File: src/rtl/rgb_ramp_engine.sv
// rgb_ramp_engine: parallel colour-ramp engine. Holds CHANNELS colour
// registers and steps them (add / sub / seek-to-target, saturating or
// wrapping) once every DIV clocks while running, pulsing done on completion.

// Per-channel next-value datapath. Purely combinational: given the current
// value, its target and the latched step controls, produce the value after
// one tick and whether that value sits at the completion goal for the mode.
module rgb_ramp_lane #(
  parameter int WIDTH  = 8,
  parameter int STEP_W = 4
) (
  input  logic [WIDTH-1:0]  ch,
  input  logic [WIDTH-1:0]  tgt,
  input  logic [1:0]        mode,
  input  logic              sat,
  input  logic [STEP_W-1:0] step,
  output logic [WIDTH-1:0]  nxt,
  output logic              goal
);
  localparam logic [1:0] M_ADD  = 2'b01;
  localparam logic [1:0] M_SUB  = 2'b10;
  localparam logic [1:0] M_SEEK = 2'b11;

  // One extra bit on every intermediate catches carry-out / borrow.
  logic [WIDTH:0] stp;
  logic [WIDTH:0] sum;
  logic [WIDTH:0] dif;
  logic [WIDTH:0] up_gap;
  logic [WIDTH:0] dn_gap;

  // Step arithmetic and mode select for one channel
  always_comb begin
    stp    = (step == '0) ? (WIDTH+1)'(1) : (WIDTH+1)'(step);
    sum    = {1'b0, ch} + stp;
    dif    = {1'b0, ch} - stp;
    up_gap = {1'b0, tgt} - {1'b0, ch};
    dn_gap = {1'b0, ch} - {1'b0, tgt};
    nxt    = ch;
    goal   = 1'b0;
    case (mode)
      M_ADD: begin
        nxt  = (sat && sum[WIDTH]) ? '1 : sum[WIDTH-1:0];
        goal = (nxt == '1);
      end
      M_SUB: begin
        nxt  = (sat && dif[WIDTH]) ? '0 : dif[WIDTH-1:0];
        goal = (nxt == '0);
      end
      M_SEEK: begin
        // Land exactly on the target when the remaining gap fits in one step.
        if (tgt > ch)      nxt = (up_gap <= stp) ? tgt : sum[WIDTH-1:0];
        else if (tgt < ch) nxt = (dn_gap <= stp) ? tgt : dif[WIDTH-1:0];
        else               nxt = tgt;
        goal = (nxt == tgt);
      end
      default: begin
        nxt  = ch;
        goal = 1'b0;
      end
    endcase
  end
endmodule

module rgb_ramp_engine #(
  parameter int WIDTH    = 8,
  parameter int CHANNELS = 3,
  parameter int STEP_W   = 4,
  parameter int DIV      = 1
) (
  input  logic                      clk,
  input  logic                      rst_n,
  input  logic                      load,
  input  logic [CHANNELS*WIDTH-1:0] ch_in,
  input  logic [CHANNELS*WIDTH-1:0] target_in,
  input  logic                      start,
  input  logic                      stop,
  input  logic [1:0]                mode,
  input  logic                      sat,
  input  logic [STEP_W-1:0]         step,
  output logic [CHANNELS*WIDTH-1:0] ch_out,
  output logic                      busy,
  output logic                      done
);
  localparam int CNT_W = (DIV > 1) ? $clog2(DIV) : 1;
  localparam logic [CNT_W-1:0] CNT_MAX = CNT_W'(DIV - 1);

  localparam logic [1:0] M_HOLD = 2'b00;
  localparam logic [1:0] M_SEEK = 2'b11;

  typedef enum logic [1:0] {S_IDLE, S_RUN, S_DONE} state_e;

  state_e                             state_q, state_d;
  logic [CHANNELS-1:0][WIDTH-1:0]     ch_q, ch_d;
  logic [CHANNELS-1:0][WIDTH-1:0]     tgt_q, tgt_d;
  logic [1:0]                         mode_q, mode_d;
  logic                               sat_q, sat_d;
  logic [STEP_W-1:0]                  step_q, step_d;
  logic [CNT_W-1:0]                   cnt_q, cnt_d;
  logic                               busy_q, busy_d;
  logic                               done_q, done_d;

  logic [CHANNELS-1:0][WIDTH-1:0]     ch_in_a;
  logic [CHANNELS-1:0][WIDTH-1:0]     tgt_in_a;
  logic [CHANNELS-1:0][WIDTH-1:0]     lane_nxt;
  logic [CHANNELS-1:0]                lane_goal;
  logic                               tick;
  logic                               complete;

  assign ch_in_a  = ch_in;
  assign tgt_in_a = target_in;

  for (genvar g = 0; g < CHANNELS; g++) begin : g_lane
    rgb_ramp_lane #(.WIDTH(WIDTH), .STEP_W(STEP_W)) u_lane (
      .ch   (ch_q[g]),
      .tgt  (tgt_q[g]),
      .mode (mode_q),
      .sat  (sat_q),
      .step (step_q),
      .nxt  (lane_nxt[g]),
      .goal (lane_goal[g])
    );
  end

  // Wrap add/sub has no goal: only saturating or seek ramps can complete.
  assign tick     = (cnt_q == CNT_MAX);
  assign complete = (&lane_goal) && ((mode_q == M_SEEK) || sat_q);

  // Next-state: load overrides everything, then the IDLE/RUN/DONE sequencing
  always_comb begin
    state_d = state_q;
    ch_d    = ch_q;
    tgt_d   = tgt_q;
    mode_d  = mode_q;
    sat_d   = sat_q;
    step_d  = step_q;
    cnt_d   = cnt_q;
    if (load) begin
      ch_d    = ch_in_a;
      tgt_d   = tgt_in_a;
      cnt_d   = '0;
      state_d = S_IDLE;
    end else begin
      case (state_q)
        S_IDLE: begin
          if (start && (mode != M_HOLD)) begin
            state_d = S_RUN;
            mode_d  = mode;
            sat_d   = sat;
            step_d  = step;
            cnt_d   = '0;
          end
        end
        S_RUN: begin
          // stop wins over a coincident tick; values simply freeze.
          if (stop) begin
            state_d = S_IDLE;
          end else if (tick) begin
            cnt_d = '0;
            ch_d  = lane_nxt;
            if (complete) state_d = S_DONE;
          end else begin
            cnt_d = cnt_q + CNT_W'(1);
          end
        end
        S_DONE:  state_d = S_IDLE;
        default: state_d = S_IDLE;
      endcase
    end
    busy_d = (state_d == S_RUN);
    done_d = (state_d == S_DONE);
  end

  // State and registered outputs; reset clears asynchronously
  always_ff @(posedge clk or negedge rst_n) begin
    if (!rst_n) begin
      state_q <= S_IDLE;
      ch_q    <= '0;
      tgt_q   <= '0;
      mode_q  <= '0;
      sat_q   <= 1'b0;
      step_q  <= '0;
      cnt_q   <= '0;
      busy_q  <= 1'b0;
      done_q  <= 1'b0;
    end else begin
      state_q <= state_d;
      ch_q    <= ch_d;
      tgt_q   <= tgt_d;
      mode_q  <= mode_d;
      sat_q   <= sat_d;
      step_q  <= step_d;
      cnt_q   <= cnt_d;
      busy_q  <= busy_d;
      done_q  <= done_d;
    end
  end

  assign ch_out = ch_q;
  assign busy   = busy_q;
  assign done   = done_q;
endmodule

File: config.mk
export PLATFORM = asap7
export DESIGN_NAME = rgb_ramp_engine
export DESIGN_NICKNAME = d
export VERILOG_FILES = /design/src/rtl/rgb_ramp_engine.sv
export SDC_FILE = /design/constraint.sdc
export NUM_CORES = 1
export LEC_CHECK = 0
export ABC_AREA = 1
export BUFFER_PORTS_ARGS = -buffer_cell BUFx3_ASAP7_75t_R
export CAP_MARGIN = 20
export CORE_MARGIN = 1
export CORE_UTILIZATION = 57
export CORNER = BC
export DETAILED_ROUTE_END_ITERATION = 8
export PLACE_DENSITY = 0.81
export SETUP_SLACK_MARGIN = 15.0
export SYNTH_ARGS = -nofsm -noshare
export SYNTH_HDL_FRONTEND = slang
export SYNTH_HIERARCHICAL = 1
export SYNTH_MINIMUM_KEEP_SIZE = 0
export SYNTH_SLANG_ARGS = --single-unit
File: constraint.sdc
# times in ps, capacitances in fF
create_clock -name clk -period 451 [get_ports clk]
set_input_delay 22.55 -clock clk [delete_from_list [all_inputs] [get_ports clk]]
set_output_delay 22.55 -clock clk [all_outputs]
set_load 0.5 [all_outputs]
After elaboration in Yosys (flattened, before gate mapping). Index checks and enable logic that the tools add are counted.

ROM bits: 0. Bits in writable memories: 0. Register bits after elaboration: 60. Output and inout port bits: 26. Bits in latches: 0. Memories: 0.

Shift-type cells: 0. Bitwise gates (word level): 1. Equal/unequal tests: 16. Add/subtract/negate cells: 13. Divide/modulo/power cells: 0. Multiply operators: 0. Reduce and logical (&&, ||, !) cells: 22. Muxes and demuxes: 43. Magnitude comparators: 12.

Operator list (count): 2-to-1 mux 8 bit (21); 2-to-1 mux 24 bit (4); one-hot mux 8 bit (3 select lines) (3); <= comparator 9 bit (6); subtractor 8 x 8 -> 9 bit (6); adder 8 x 9 -> 9 bit (3); subtractor 8 x 9 -> 9 bit (3); equality test 8 bit (3); equality test 8 bit, second input constant (3); greater-than comparator 8 bit (3); logical NOT 8 bit (3); < comparator 8 bit (3); 2-to-1 mux 2 bit (5); one-hot mux 1 bit (3 select lines) (3); AND reduction 3 bit (3); logical AND 1 bit (8); equality test 2 x 1 -> 1 bit, second input constant (3); equality test 2 bit, second input constant (3); != test 3 bit, second input constant (2); logical NOT 4 bit (1); 2-to-1 mux 1 bit (4); 2-to-1 mux 4 bit (1); != test 2 bit, second input constant (2); one-hot mux 2 bit (2 select lines) (1); 9 further kinds (10).

Depth between registers and ports, before layout. Gate-level depths: netlist of the first run.

Depth in word-level cells: 17. Mapped depth: 27. Depth with buffers taken out: 26.

Cells and area by module. The synthesis of the first run kept the hierarchy.

By module, submodules not included: rgb_ramp_lane (cells each 421, area an instance 42.326 µm², sequential area each 0.000 µm², times used 3); rgb_ramp_engine (cells each 366, area an instance 48.012 µm², sequential area each 21.608 µm², times used 1).

Worst setup path before layout of the first run. Ideal clock, no wire load.

Path type: register -> register. From: register step_q[1]. To: register done_q (netlist: done). Buffers on the path: 0. Setup slack: 0.4 ps. Period minus slack after synthesis: 450.6 ps. Data arrival time: 435.7 ps. Stages on the path, launching flop included: 23. Library setup time: 14.9 ps. Cell sequence: DFFASRHQNx1 INVx1 INVx1 AOI21x1 NOR2x1 AOI21x1 AO221x1 OA21x2 FAx1 NAND2x1 NOR2x1 AND2x2 AND3x1 INVx1 NAND2x1 AND4x1 AND3x1 NOR2x1 OAI21x1 NAND3x1 NOR2x1 INVx1 NOR2x1.

Cells in the longest elaborated chain, start to end: 17. Elaborated cells between the ends (all ways): 61.

RTL lines: start, declared (line 97) `logic [STEP_W-1:0] step_q, step_d;`; start signal, assigned (line 191) `step_q <= step_d;`; logical NOT 4 bit (line 33) `stp = (step == '0) ? (WIDTH+1)'(1) : (WIDTH+1)'(step);`; 2-to-1 mux 4 bit * (line 33); subtractor 8 x 9 -> 9 bit / <= comparator 9 bit (equally long branches) (line 35, 52); 2-to-1 mux 8 bit (2 in a row) (line 52) `else if (tgt < ch) nxt = (dn_gap <= stp) ? tgt : dif[WIDTH-1:0];`; 2-to-1 mux 8 bit (line 51) `if (tgt > ch) nxt = (up_gap <= stp) ? tgt : sum[WIDTH-1:0];`; 2-to-1 mux 8 bit (line 40) `case (mode)`; equality test 8 bit (line 54) `goal = (nxt == tgt);`; one-hot mux 1 bit (3 select lines) * (line 40); net lane_goal[1] (line 105) `logic [CHANNELS-1:0] lane_goal;`; [1 not listed]; logical AND 1 bit * (line 126) `assign complete = (&lane_goal) && ((mode_q == M_SEEK) || sat_q);`; 2-to-1 mux 2 bit * (line 160) `if (complete) state_d = S_DONE;`; 2-to-1 mux 2 bit * (line 157) `end else if (tick) begin`; 2-to-1 mux 2 bit * (line 155) `if (stop) begin`; one-hot mux 2 bit (2 select lines) * (line 143) `case (state_q)`; 2-to-1 mux 2 bit * (line 137) `if (load) begin`; equality test 2 bit * (line 170) `done_d = (state_d == S_DONE);`; net done_d (line 100) `logic done_q, done_d;`; end signal, assigned (line 194) `done_q <= done_d;`; end, declared (line 100).

Mark *: on every way through the listed nets, which the timed path passes. The rest lies on a longest branch. The select of a mux whose other input is x is not followed. A chain may end at the register's enable or synchronous reset.

Worst setup path after layout of the first run.
From: register tgt_q[16] in the netlist's numbering. To: register busy_q (netlist: busy).

Cells in the longest elaborated chain, start to end: 16. Elaborated cells between the ends (all ways): 21.

RTL lines: start, declared (line 94) `logic [CHANNELS-1:0][WIDTH-1:0] tgt_q, tgt_d;`; start signal, assigned (line 188) `tgt_q <= tgt_d;`; subtractor 8 x 8 -> 9 bit (line 37) `dn_gap = {1'b0, ch} - {1'b0, tgt};`; <= comparator 9 bit (line 52); 2-to-1 mux 8 bit (2 in a row) (line 52); 2-to-1 mux 8 bit (line 51); 2-to-1 mux 8 bit (line 40); equality test 8 bit * (line 54); one-hot mux 1 bit (3 select lines) * (line 40); net lane_goal[2] (line 105); AND reduction 3 bit * (line 126); logical AND 1 bit * (line 126); 2-to-1 mux 2 bit * (line 160); 2-to-1 mux 2 bit * (line 157); 2-to-1 mux 2 bit * (line 155); one-hot mux 2 bit (2 select lines) * (line 143); 2-to-1 mux 2 bit * (line 137); equality test 2 x 1 -> 1 bit * (line 169) `busy_d = (state_d == S_RUN);`; net busy_d (line 99) `logic busy_q, busy_d;`; end signal, assigned (line 193) `busy_q <= busy_d;`; end, declared (line 99).

Marked as above.

==> results of run 1 <==
==> power by group <==
| group | total (W) | internal, W | switching [W] |
|---|---|---|---|
| clock network | 0.000167 | 0.0000730 | 0.0000938 |
| logic | 0.00270 | 0.00106 | 0.00164 |
| registers | 0.000212 | 0.000197 | 0.0000145 |
| total | 0.00308 | 0.00133 | 0.00175 |
==> metal layers <==
layer	up-vias	global-route usage
M3	952	0.270
M4	68	0.0281
M6	2	0
M1	5502	-
M5	2	0.0191
M2	7569	0.297
M7	-	0.00162
==> final timing paths <==
kind	startpoint	to	slack [ps]	depth (start not counted)
max reg2reg	tgt_q[16]	busy	29	24
max	tgt_q[16]	busy	29	24
max in group asynchronous	rst_n	tgt_q[21]	404	2
min in group asynchronous	rst_n	tgt_q[6]	6	2
min	step[0]	step_q[0]	3	4
min reg2reg	tgt_q[11]	tgt_q[11]	53	2
==> cells by family after synthesis <==
| group | count (synthesis) |
|---|---|
| xor+xnor | 96 |
| fa+ha+maj | 24 |
| simple gates | 670 |
| other cells | 1 |
| buf+inv | 345 |
| compound gates | 436 |
| flops | 57 |
==> stage by stage <==
step / hold slack [ps] / area, um2 / total power [W]
floorplan: 5.65 / 177 / 0.00257
global placement: 35.5 / 185 / 0.00281
detailed placement: 35.7 / 185 / 0.00284
CTS: 0.628 / 193 / 0.00302
global route: 1.11 / 195 / 0.00320
finish: 2.56 / 195 / 0.00308
==> state kept, by name (all words and copies together) (netlist names) <==
name	cells
ch_out	24
busy	1
tgt_q	24
sat_q	1
step_q	4
done	1
mode_q	2
==> area by class of cell <==
| class | instances | area (um2) |
|---|---|---|
| Multi-Input combinational cell | 1228 | 134 |
| Fill cell | 1603 | 106 |
| Sequential cell | 57 | 21.6 |
| Timing Repair Buffer | 230 | 19.5 |
| Inverter | 264 | 11.9 |
| Tap cell | 128 | 3.73 |
| Tie cell | 57 | 2.49 |
| Clock buffer | 11 | 1.22 |
| Clock inverter | 5 | 0.452 |
==> tightest hold or removal path, cell delays in order <==
cell and delay (ps):
BUFx2 11, BUFx3 12, NAND3x1 12, NAND2x1 7
==> synthesized netlist by cell type (all sizes together) <==
cell type and number:
AO32 12, AND2 37, OR3 3, NAND2 272, AND3 27, OR4 6, AO221 18, DFFASRHQN 57
MAJ 6, FA 18, AO21 60, OR2 6, XNOR2 15, AOI21 121, AOI211 6, TIEHI 1
BUF 81, INV 264, AND4 3, NOR3 16, OA21 28, AND5 3, NAND3 32, NOR2 265
OAI21 188, XOR2 81, OAI22 3
==> what timing repair did <==
action | CTS | global route
setup buffers | 0 | 19
setup endpoints to repair | 0 | 2
hold buffers | 81 | 0
gates resized for setup | 0 | 14
hold endpoints to repair | 65 | 0
==> flow_summary.yaml, run 1 <==
power_and_ir_drop:
  total_leakage_power_nw: 117
  powerDensity_nw_per_um2: 15800
  peakVddDrop_mv: 4.19
detailed_routing:
  wl_m2_um: 1370
  ant_nets: 0
  vias: 14100
  drc: 0
  route.m3.wl_um: 2030
  routedWlPerCell_um: 2.01
  routed_via_density: 7.12
  route.m4.wl_um: 510
  firstDrtPassIters: 5
  wirelength_um: 3990
  drt_first_iter_violations: 331
  top_layer: "M7"
cts:
  cts_tree: "done"
  clock_path_buffers: 2
  worstSkewPairLatency_ps: 49
  htreeDepth: 3
  cts_buffers: 9
  cts-root-buf: "BUFx4"
  path_clk_slew_ps: 20
  clock-sinks: 57
place:
  io_buffers: 85
  dpl.hpwl_um: 3170
  place_inst: 1862
  post-place-ws_ps: 23.1
  gp_congestion: 0.607
global_route:
  gr-total-overflow: 0
  grt_pass1_vias: 13200
  grt_pass1_wl_um: 6430
  grt_usage: 0.128
  grt_max_degree: 58
synthesis:
  syn_area_um2: 175
  syn_area_per_cell_um2: 0.107
  synth_comb_area_leader: "simple AND/OR/NAND/NOR gates"
  ys_ff_latch: 57
  synth-simple-area-share: 0.367
  synth.area.top_cells: "NAND2x1 13%, NOR2x1 13%, OAI21x1 13%"
  post_synth_num_cell_types: 37
  synth_fa_ha_area_frac: 0.0255
  yosysTopAreaCell: "NAND2x1"
  yosysTopAreaCellShare: 0.128
  synth_xor_area_frac: 0.0880
  synth-compound-area-share: 0.284
  yosysWarnings: 35
  syn_inst: 1629
  yosysSeqAreaShare: 0.123
sta:
  tightest_slew_ps: 232
  fin_crit_sh: 0.935
  hold_viol_final: 0
  setup_slack_ps: 29.3
  maxSlewHeadroom: 0.275
  setup_tns_ps: 0
  fmax_mhz: 2370
  finalCriticalPeriod_ps: 422
  setup_viol: 0
  rsz0062_at_grt: "no"
  fin_skew_ps: 3.27
  final_max_slew_viol_count: 0
outcome:
  status: "completed"
cells_and_area:
  final_cell_mix: "254 x NAND2x1, 252 x NOR2x1, 243 x INVx1, 188 x OAI21x1, 142 x BUFx3"
  layout_commonest_cell: "NAND2x1"
  layout.nets: 1925
  antenna_cells: 0
  fin_cells: 1980
  syn_to_final_growth_pct: 11.6
  drive_above_1_share: 0.257
  final_util: 0.648
worst_setup_path:
  path_max_fanout: 5
  cp.arrival_ps: 456
  cp-end-kind: "flop"
  critical_path_buf_inv_count: 3
  critPathTopFamily: "simple AND/OR/NAND/NOR gates"
  crit_slowest_cell: "DFFASRHQNx1"
  start_kind: "flop"
  path_class: "flop to flop"
  path_cells: "INVx1 > NOR2x1 > INVx2 > FAx1 > INVx1 > NAND2x1 > AOI21x1 > NOR2x1 > NOR2x1 > NAND2x1 > NOR2x1 > NAND2x2 > NOR2x2 > NAND2x2 > NAND2x1 > NAND3x1 > AOI21x1 > NOR2x1 > NOR2x1 > NAND2x1 > OAI21x1 > NAND3x1 > NOR2x1 > OAI21x1"
  crit_top_cell: "NOR2x1"
  crit_required_ps: 485
  cpPeakStageDelay_ps: 49
die:
  die_h_um: 19.5
  die_area_um2: 381
  core_um2: 301
  rows: 64
  initial_core_util: 0.581
  io_pins: 86
  die_w_um: 19.5
run:
  cap_violations: 0
hold_path:
  hold_path_class: "input port to flop"
No activity file was read; power rests on OpenSTA's default activity.
==> run 2: changes to the inputs <==
--- a/config.mk
+++ b/config.mk
@@ -6,13 +6,13 @@
 export NUM_CORES = 1
 export LEC_CHECK = 0
 export ABC_AREA = 1
-export BUFFER_PORTS_ARGS = -buffer_cell BUFx3_ASAP7_75t_R
 export CAP_MARGIN = 20
 export CORE_MARGIN = 1
-export CORE_UTILIZATION = 57
+export CORE_UTILIZATION = 59
 export CORNER = BC
 export DETAILED_ROUTE_END_ITERATION = 8
-export PLACE_DENSITY = 0.81
+export DONT_BUFFER_PORTS = 1
+export PLACE_DENSITY = 0.8
 export SETUP_SLACK_MARGIN = 15.0
 export SYNTH_ARGS = -nofsm -noshare
 export SYNTH_HDL_FRONTEND = slang
==> run 2 against run 1 <==
Against the previous run:
- the run now ends with hold timing unresolved
- sequential cell count is the same
- sequential power is essentially flat
- largest cell class unchanged
- register-to-register slack lost 6 ps
==> flow_summary.yaml, run 2 (synthesis results as in run 1) <==
global_route:
  top_usage_layer: "M2"
  use_m4: 0.0328
  grt_max_degree: 68
  use_m2: 0.305
  grt_pass1_vias: 13000
  grt_usage: 0.137
  gr-total-overflow: 0
  grt_pass1_wl_um: 6520
  gr-usage-m3: 0.299
worst_setup_path:
  r2r_end: "done"
  start_kind: "flop"
  crit_required_ps: 485
  r2r_cells: 23
  r2r_slack_ps: 23
  r2r_start: "step_q[2]"
  cp-end-kind: "flop"
  path_class: "flop to flop"
  cp.arrival_ps: 462
  path_max_fanout: 20
run:
  cap_violations: 0
detailed_routing:
  routedWlPerCell_um: 2.13
  wirelength_um: 4190
  routed_via_density: 7.27
  ant_nets: 0
  vias: 14300
  firstDrtPassIters: 4
  drc: 0
  drt_first_iter_violations: 208
cells_and_area:
  final_cell_mix: "254 x NAND2x1, 253 x NOR2x1, 245 x INVx1, 188 x OAI21x1, 151 x BUFx2"
  antenna_cells: 0
  multi_input_area_um2: 134
  layout_commonest_cell: "NAND2x1"
  layout.nets: 1908
  drive_above_1_share: 0.250
  regArea_um2: 21.6
  final_util: 0.660
  syn_to_final_growth_pct: 10.2
  nFillCells: 1478
sta:
  fmax_mhz: 2340
  maxSlewHeadroom: 0.264
  fin_hold_ws_ps: -2.11
  hold_viol_final: 1
  fin_skew_ps: 4.30
  rsz0062_at_grt: "no"
  setup_viol: 0
  final_max_slew_viol_count: 0
  finalCriticalPeriod_ps: 428
  setup_tns_ps: 0
  fin_crit_sh: 0.948
  tightest_slew_ps: 235
cts:
  cts_tree: "done"
  path_clk_slew_ps: 20
  worstSkewPairLatency_ps: 49
  cts-root-buf: "BUFx4"
  clock_path_buffers: 2
  cts_buffers: 9
  htreeDepth: 3
  clock-sinks: 57
hold_path:
  hold_path_class: "input port to async pin"
power_and_ir_drop:
  clkPwrFrac: 0.052
  peakVddDrop_mv: 4.68
  powerDensity_nw_per_um2: 15800
  sequentialPowerShare: 0.070
  p_comb_frac: 0.878
  switching_share: 0.575
  p_switching_w: 0.00176
  total_leakage_power_nw: 115
  p_int_w: 0.00130
outcome:
  status: "finished, violations left"
  failed_checks: "hold timing"
die:
  io_pins: 86
  die_w_um: 19.2
  initial_core_util: 0.599
  rows: 63
  core_um2: 292
  die_area_um2: 369
  die_h_um: 19.2
place:
  dpl.hpwl_um: 3180
  io_buffers: 0
  gp_congestion: 0.620
-- run 2: cell count changes in the layout (fill, tap and decap cells not counted), moves of 2 or more --
| cell | change |
|---|---|
| BUFx3 | -93 |
| INVx2 | -2 |
| INVx4 | +5 |
| AND3x2 | +2 |
| BUFx6f | +3 |
| BUFx2 | +69 |
| INVx5 | -3 |
| BUFx8 | +2 |
| AND3x1 | -2 |
| INVx1 | +2 |
-- run 2: routing by layer --
layer	wire length, um	vias to the layer above
M3	2170	1068
M4	550	85
M5	95	3
M1	-	5469
M6	4	0
M7	0	-
M2	1370	7639
-- run 2: power groups by stage --
stage	clock network, W	registers, W	logic, W
detailed placement	0	0.000216	0.00256
CTS	0.000157	0.000213	0.00261
floorplan	0	0.000214	0.00235
global route	0.000163	0.000214	0.00278
finish	0.000158	0.000213	0.00268
global placement	0	0.000216	0.00253
-- run 2: cell type report --
cell class / instances / area share
Multi-Input combinational cell: 1229 / 0.697
Tap cell: 126 / 0.0190
Clock buffer: 10 / 0.00567
Clock inverter: 6 / 0.00265
Inverter: 264 / 0.0617
Timing Repair Buffer: 212 / 0.0890
Sequential cell: 57 / 0.112
Tie cell: 57 / 0.0129
-- run 2: worst max-delay path by stage --
stage	startpoint	end	slack, ps	cells past startpoint
floorplan	step_q[1]	done	30	22
global placement	tgt_q[8]	done	29	24
detailed placement	tgt_q[0]	done	23	24
CTS	tgt_q[0]	done	17	24
global route	ch_out[8]	busy	13	25
finish	step_q[2]	done	23	23
-- run 2: worst max-delay path, stage by stage (launching register included) --
cell         delay (ps)
DFFASRHQNx1          41
INVx1                14
BUFx6f               21
NOR2x1               13
AOI21x1              11
NOR2x1               17
AOI21x1               9
AO221x1              23
OA21x2               15
FAx1                 29
NAND2x1              17
NOR2x1               13
AND2x2               18
AND3x1               34
INVx1                17
NAND2x1              14
AND4x1               22
AND3x1               19
NOR2x1                9
OAI21x1               8
NAND3x1               9
NOR2x1               12
INVx1                 8
NOR2x1                7
-- run 2: what timing repair did --
action,in CTS,in global routing
setup buffers,0,16
hold buffers,152,0
hold endpoints to repair,112,0
setup endpoints to repair,0,8
-- run 2: through the flow --
step                std cells  cell area, um2  power [W]  worst slack [ps]  hold WS [ps]
detailed placement       1773             178    0.00277              22.5          6.93
global placement         1771             177    0.00275              28.9          7.03
global route             1961             193    0.00316              12.6         0.541
CTS                      1941             190    0.00298              17.0         0.105
finish                   1961             193    0.00305              23.2         -2.11
floorplan                1685             177    0.00257              30.2          5.65
==> run 3: changes to the inputs <==
--- a/config.mk
+++ b/config.mk
@@ -16,6 +16,4 @@
 export SETUP_SLACK_MARGIN = 15.0
 export SYNTH_ARGS = -nofsm -noshare
 export SYNTH_HDL_FRONTEND = slang
-export SYNTH_HIERARCHICAL = 1
-export SYNTH_MINIMUM_KEEP_SIZE = 0
 export SYNTH_SLANG_ARGS = --single-unit
==> run 3 against run 2 <==
Against the previous run:
- the run now ends clean
- clock skew decreased by 0.83 ps
- register-to-register slack improved by 2 ps
- worst setup slack gained 2.3 ps
- design area fell by 15%
- utilization grew 0.11 points
- maximum frequency increased by 0.53%
- highest routed layer is now M5
- hold slack improved by 4.5 ps
- critical endpoint is now state_q[0]
- combinational power about the same
==> flow_summary.yaml, run 3 <==
power_and_ir_drop:
  sequentialPowerShare: 0.095
  p_comb_frac: 0.856
  clkPwrFrac: 0.049
  peakVddDrop_mv: 5.38
  p_switching_w: 0.00173
  total_leakage_power_nw: 94.6
  p_int_w: 0.00137
  switching_share: 0.559
  powerDensity_nw_per_um2: 19000
cells_and_area:
  layout.nets: 1587
  regArea_um2: 21.6
  final_util: 0.661
  final_cell_mix: "202 x NAND2x1, 189 x NOR2x1, 164 x INVx1, 156 x BUFx2, 132 x OAI21x1"
  syn_to_final_growth_pct: 10.7
  layout_commonest_cell: "NAND2x1"
  fin_cells: 1628
  drive_above_1_share: 0.292
  multi_input_area_um2: 110
  nFillCells: 1320
  antenna_cells: 0
cts:
  cts_buffers: 9
  htreeDepth: 3
  cts_resized: 0
  path_clk_slew_ps: 19
  worstSkewPairLatency_ps: 49
  clock-sinks: 57
  clock_path_buffers: 2
  cts-root-buf: "BUFx4"
  cts_tree: "done"
synthesis:
  synth.area.top_cells: "DFFASRHQNx1 15%, NAND2x1 12%, NOR2x1 11%"
  yosysTopAreaCell: "DFFASRHQNx1"
  yosysSeqAreaShare: 0.146
  ys_top_cells_by_count: "202 x NAND2x1, 189 x NOR2x1, 164 x INVx1, 132 x OAI21x1, 83 x AOI21x1"
  syn_area_um2: 148
  yosysTopAreaCellShare: 0.146
  ys.flop_type: "DFFASRHQNx1"
  synth_xor_area_frac: 0.112
  ys_ff_latch: 57
  synth_comb_area_leader: "simple AND/OR/NAND/NOR gates"
  post_synth_num_cell_types: 45
  synth_fa_ha_area_frac: 0.0348
  synth-simple-area-share: 0.321
  syn_inst: 1319
  syn_area_per_cell_um2: 0.112
  yosysWarnings: 1
  synthArstFlopShare: 1.00
  synth-compound-area-share: 0.279
  post-synth-top-count-cell: "NAND2x1"
sta:
  fmax_mhz: 2350
  setup_slack_ps: 25.5
  hold_viol_final: 0
  setup_viol: 0
  fin_hold_ws_ps: 2.41
  final_max_slew_viol_count: 0
  maxSlewHeadroom: 0.295
  tightest_slew_ps: 226
  setup_tns_ps: 0
  fin_crit_sh: 0.943
  rsz0062_at_grt: "yes"
  finalCriticalPeriod_ps: 425
  fin_skew_ps: 3.47
place:
  io_buffers: 0
  dpl.hpwl_um: 2680
  place_inst: 1448
  gp_congestion: 0.600
  post-place-ws_ps: 23.7
worst_setup_path:
  cpPeakStageDelay_ps: 53
  critPathTopFamily: "simple AND/OR/NAND/NOR gates"
  crit_top_cell: "NAND2x1"
  cp-end-kind: "flop"
  critical_path_buf_inv_count: 4
  path_cells: "INVx1 > NOR2x1 > INVx1 > FAx1 > INVx1 > NAND2x1 > AOI21x1 > OAI21x1 > NAND2x1 > OAI21x1 > NOR2x1 > NAND3x1 > NOR2x1 > NOR2x1 > INVx1 > NAND2x1 > XOR2x1 > NOR2x1 > NAND2x1 > OAI21x1 > NAND2x1 > OAI21x1 > NAND2x1"
  cp.arrival_ps: 459
  start_kind: "flop"
  path_class: "flop to flop"
  crit_required_ps: 485
  crit_slowest_cell: "DFFASRHQNx1"
  path_max_fanout: 9
  r2r_slack_ps: 26
detailed_routing:
  routed_via_density: 7.25
  route.m4.wl_um: 466
  wirelength_um: 3480
  drt_first_iter_violations: 168
  firstDrtPassIters: 4
  routedWlPerCell_um: 2.14
  drc: 0
  ant_nets: 0
  vias: 11800
  wl_m2_um: 1170
  route.m3.wl_um: 1760
global_route:
  gr-usage-m3: 0.278
  use_m2: 0.302
  gr-total-overflow: 0
  grt_pass1_wl_um: 5430
  grt_max_degree: 58
  grt_pass1_vias: 10800
  use_m4: 0.0325
  grt_usage: 0.132
  top_usage_layer: "M2"
die:
  die_w_um: 17.8
  io_pins: 86
  rows: 58
  die_h_um: 17.8
  die_area_um2: 317
  initial_core_util: 0.598
  core_um2: 247
hold_path:
  hold_path_class: "input port to async pin"
outcome:
  status: "completed"
run:
  cap_violations: 0
run 3: cell count changes after synthesis, moves of 16 or more:
| cell | change |
|---|---|
| INVx1 | -86 |
| AOI21x1 | -38 |
| OAI21x1 | -56 |
| AND3x1 | -16 |
| BUFx3 | -17 |
| NAND2x1 | -55 |
| AO221x1 | -17 |
| NOR2x1 | -64 |
run 3: kinds of logic (layout without fill, tap and decap cells):
family	count (synthesis)	count (layout)
flops	57	57
simple gates	500	500
compound gates	363	363
fa+ha+maj	28	28
other cells	1	57
xor+xnor	102	102
buf+inv	268	405
run 3: what timing repair did:
item	4_1_cts	5_1_grt
setup buffers	0	8
hold buffers	155	1
setup endpoints to repair	0	2
hold endpoints to repair	113	1
run 3: power by group through the flow:
stage	Clock, W	Combinational (W)	Sequential (W)
6_report	0.000153	0.00265	0.000294
5_1_grt	0.000161	0.00274	0.000297
4_1_cts	0.000154	0.00260	0.000293
3_5_place_dp	0	0.00254	0.000297
3_3_place_gp	0	0.00251	0.000297
2_1_floorplan	0	0.00241	0.000251
run 3: worst paths after layout:
path,from,endpoint,depth (start not counted)
min in group clk,ch_in[17],ch_out[17],4
worst max-delay path,tgt_q[16],state_q[0],23
worst min-delay path,rst_n,tgt_q[10],1
max in group asynchronous,rst_n,ch_out[3],1
worst min register to register,ch_out[10],ch_out[10],2
worst max register to register,tgt_q[16],state_q[0],23
run 3: layout make-up:
class                           count  share of cell area
Clock inverter                      7             0.00518
Inverter                          193              0.0551
Tie cell                           57              0.0153
Clock buffer                        9             0.00562
Tap cell                          116              0.0207
Timing Repair Buffer              196              0.0918
Sequential cell                    57               0.132
Multi-Input combinational cell    993               0.674
run 3: metrics by stage:
stage,area [um2],total power [W]
after floorplan,150,0.00266
after global placement,149,0.00281
after detailed placement,149,0.00283
after CTS,162,0.00305
after global routing,163,0.00320
final,163,0.00310
run 3: per-layer routing:
layer	vias up	share of wire
M7	-	0
M6	0	0
M5	0	0.023
M4	95	0.13
M3	845	0.51
M2	6400	0.34
M1	4460	-
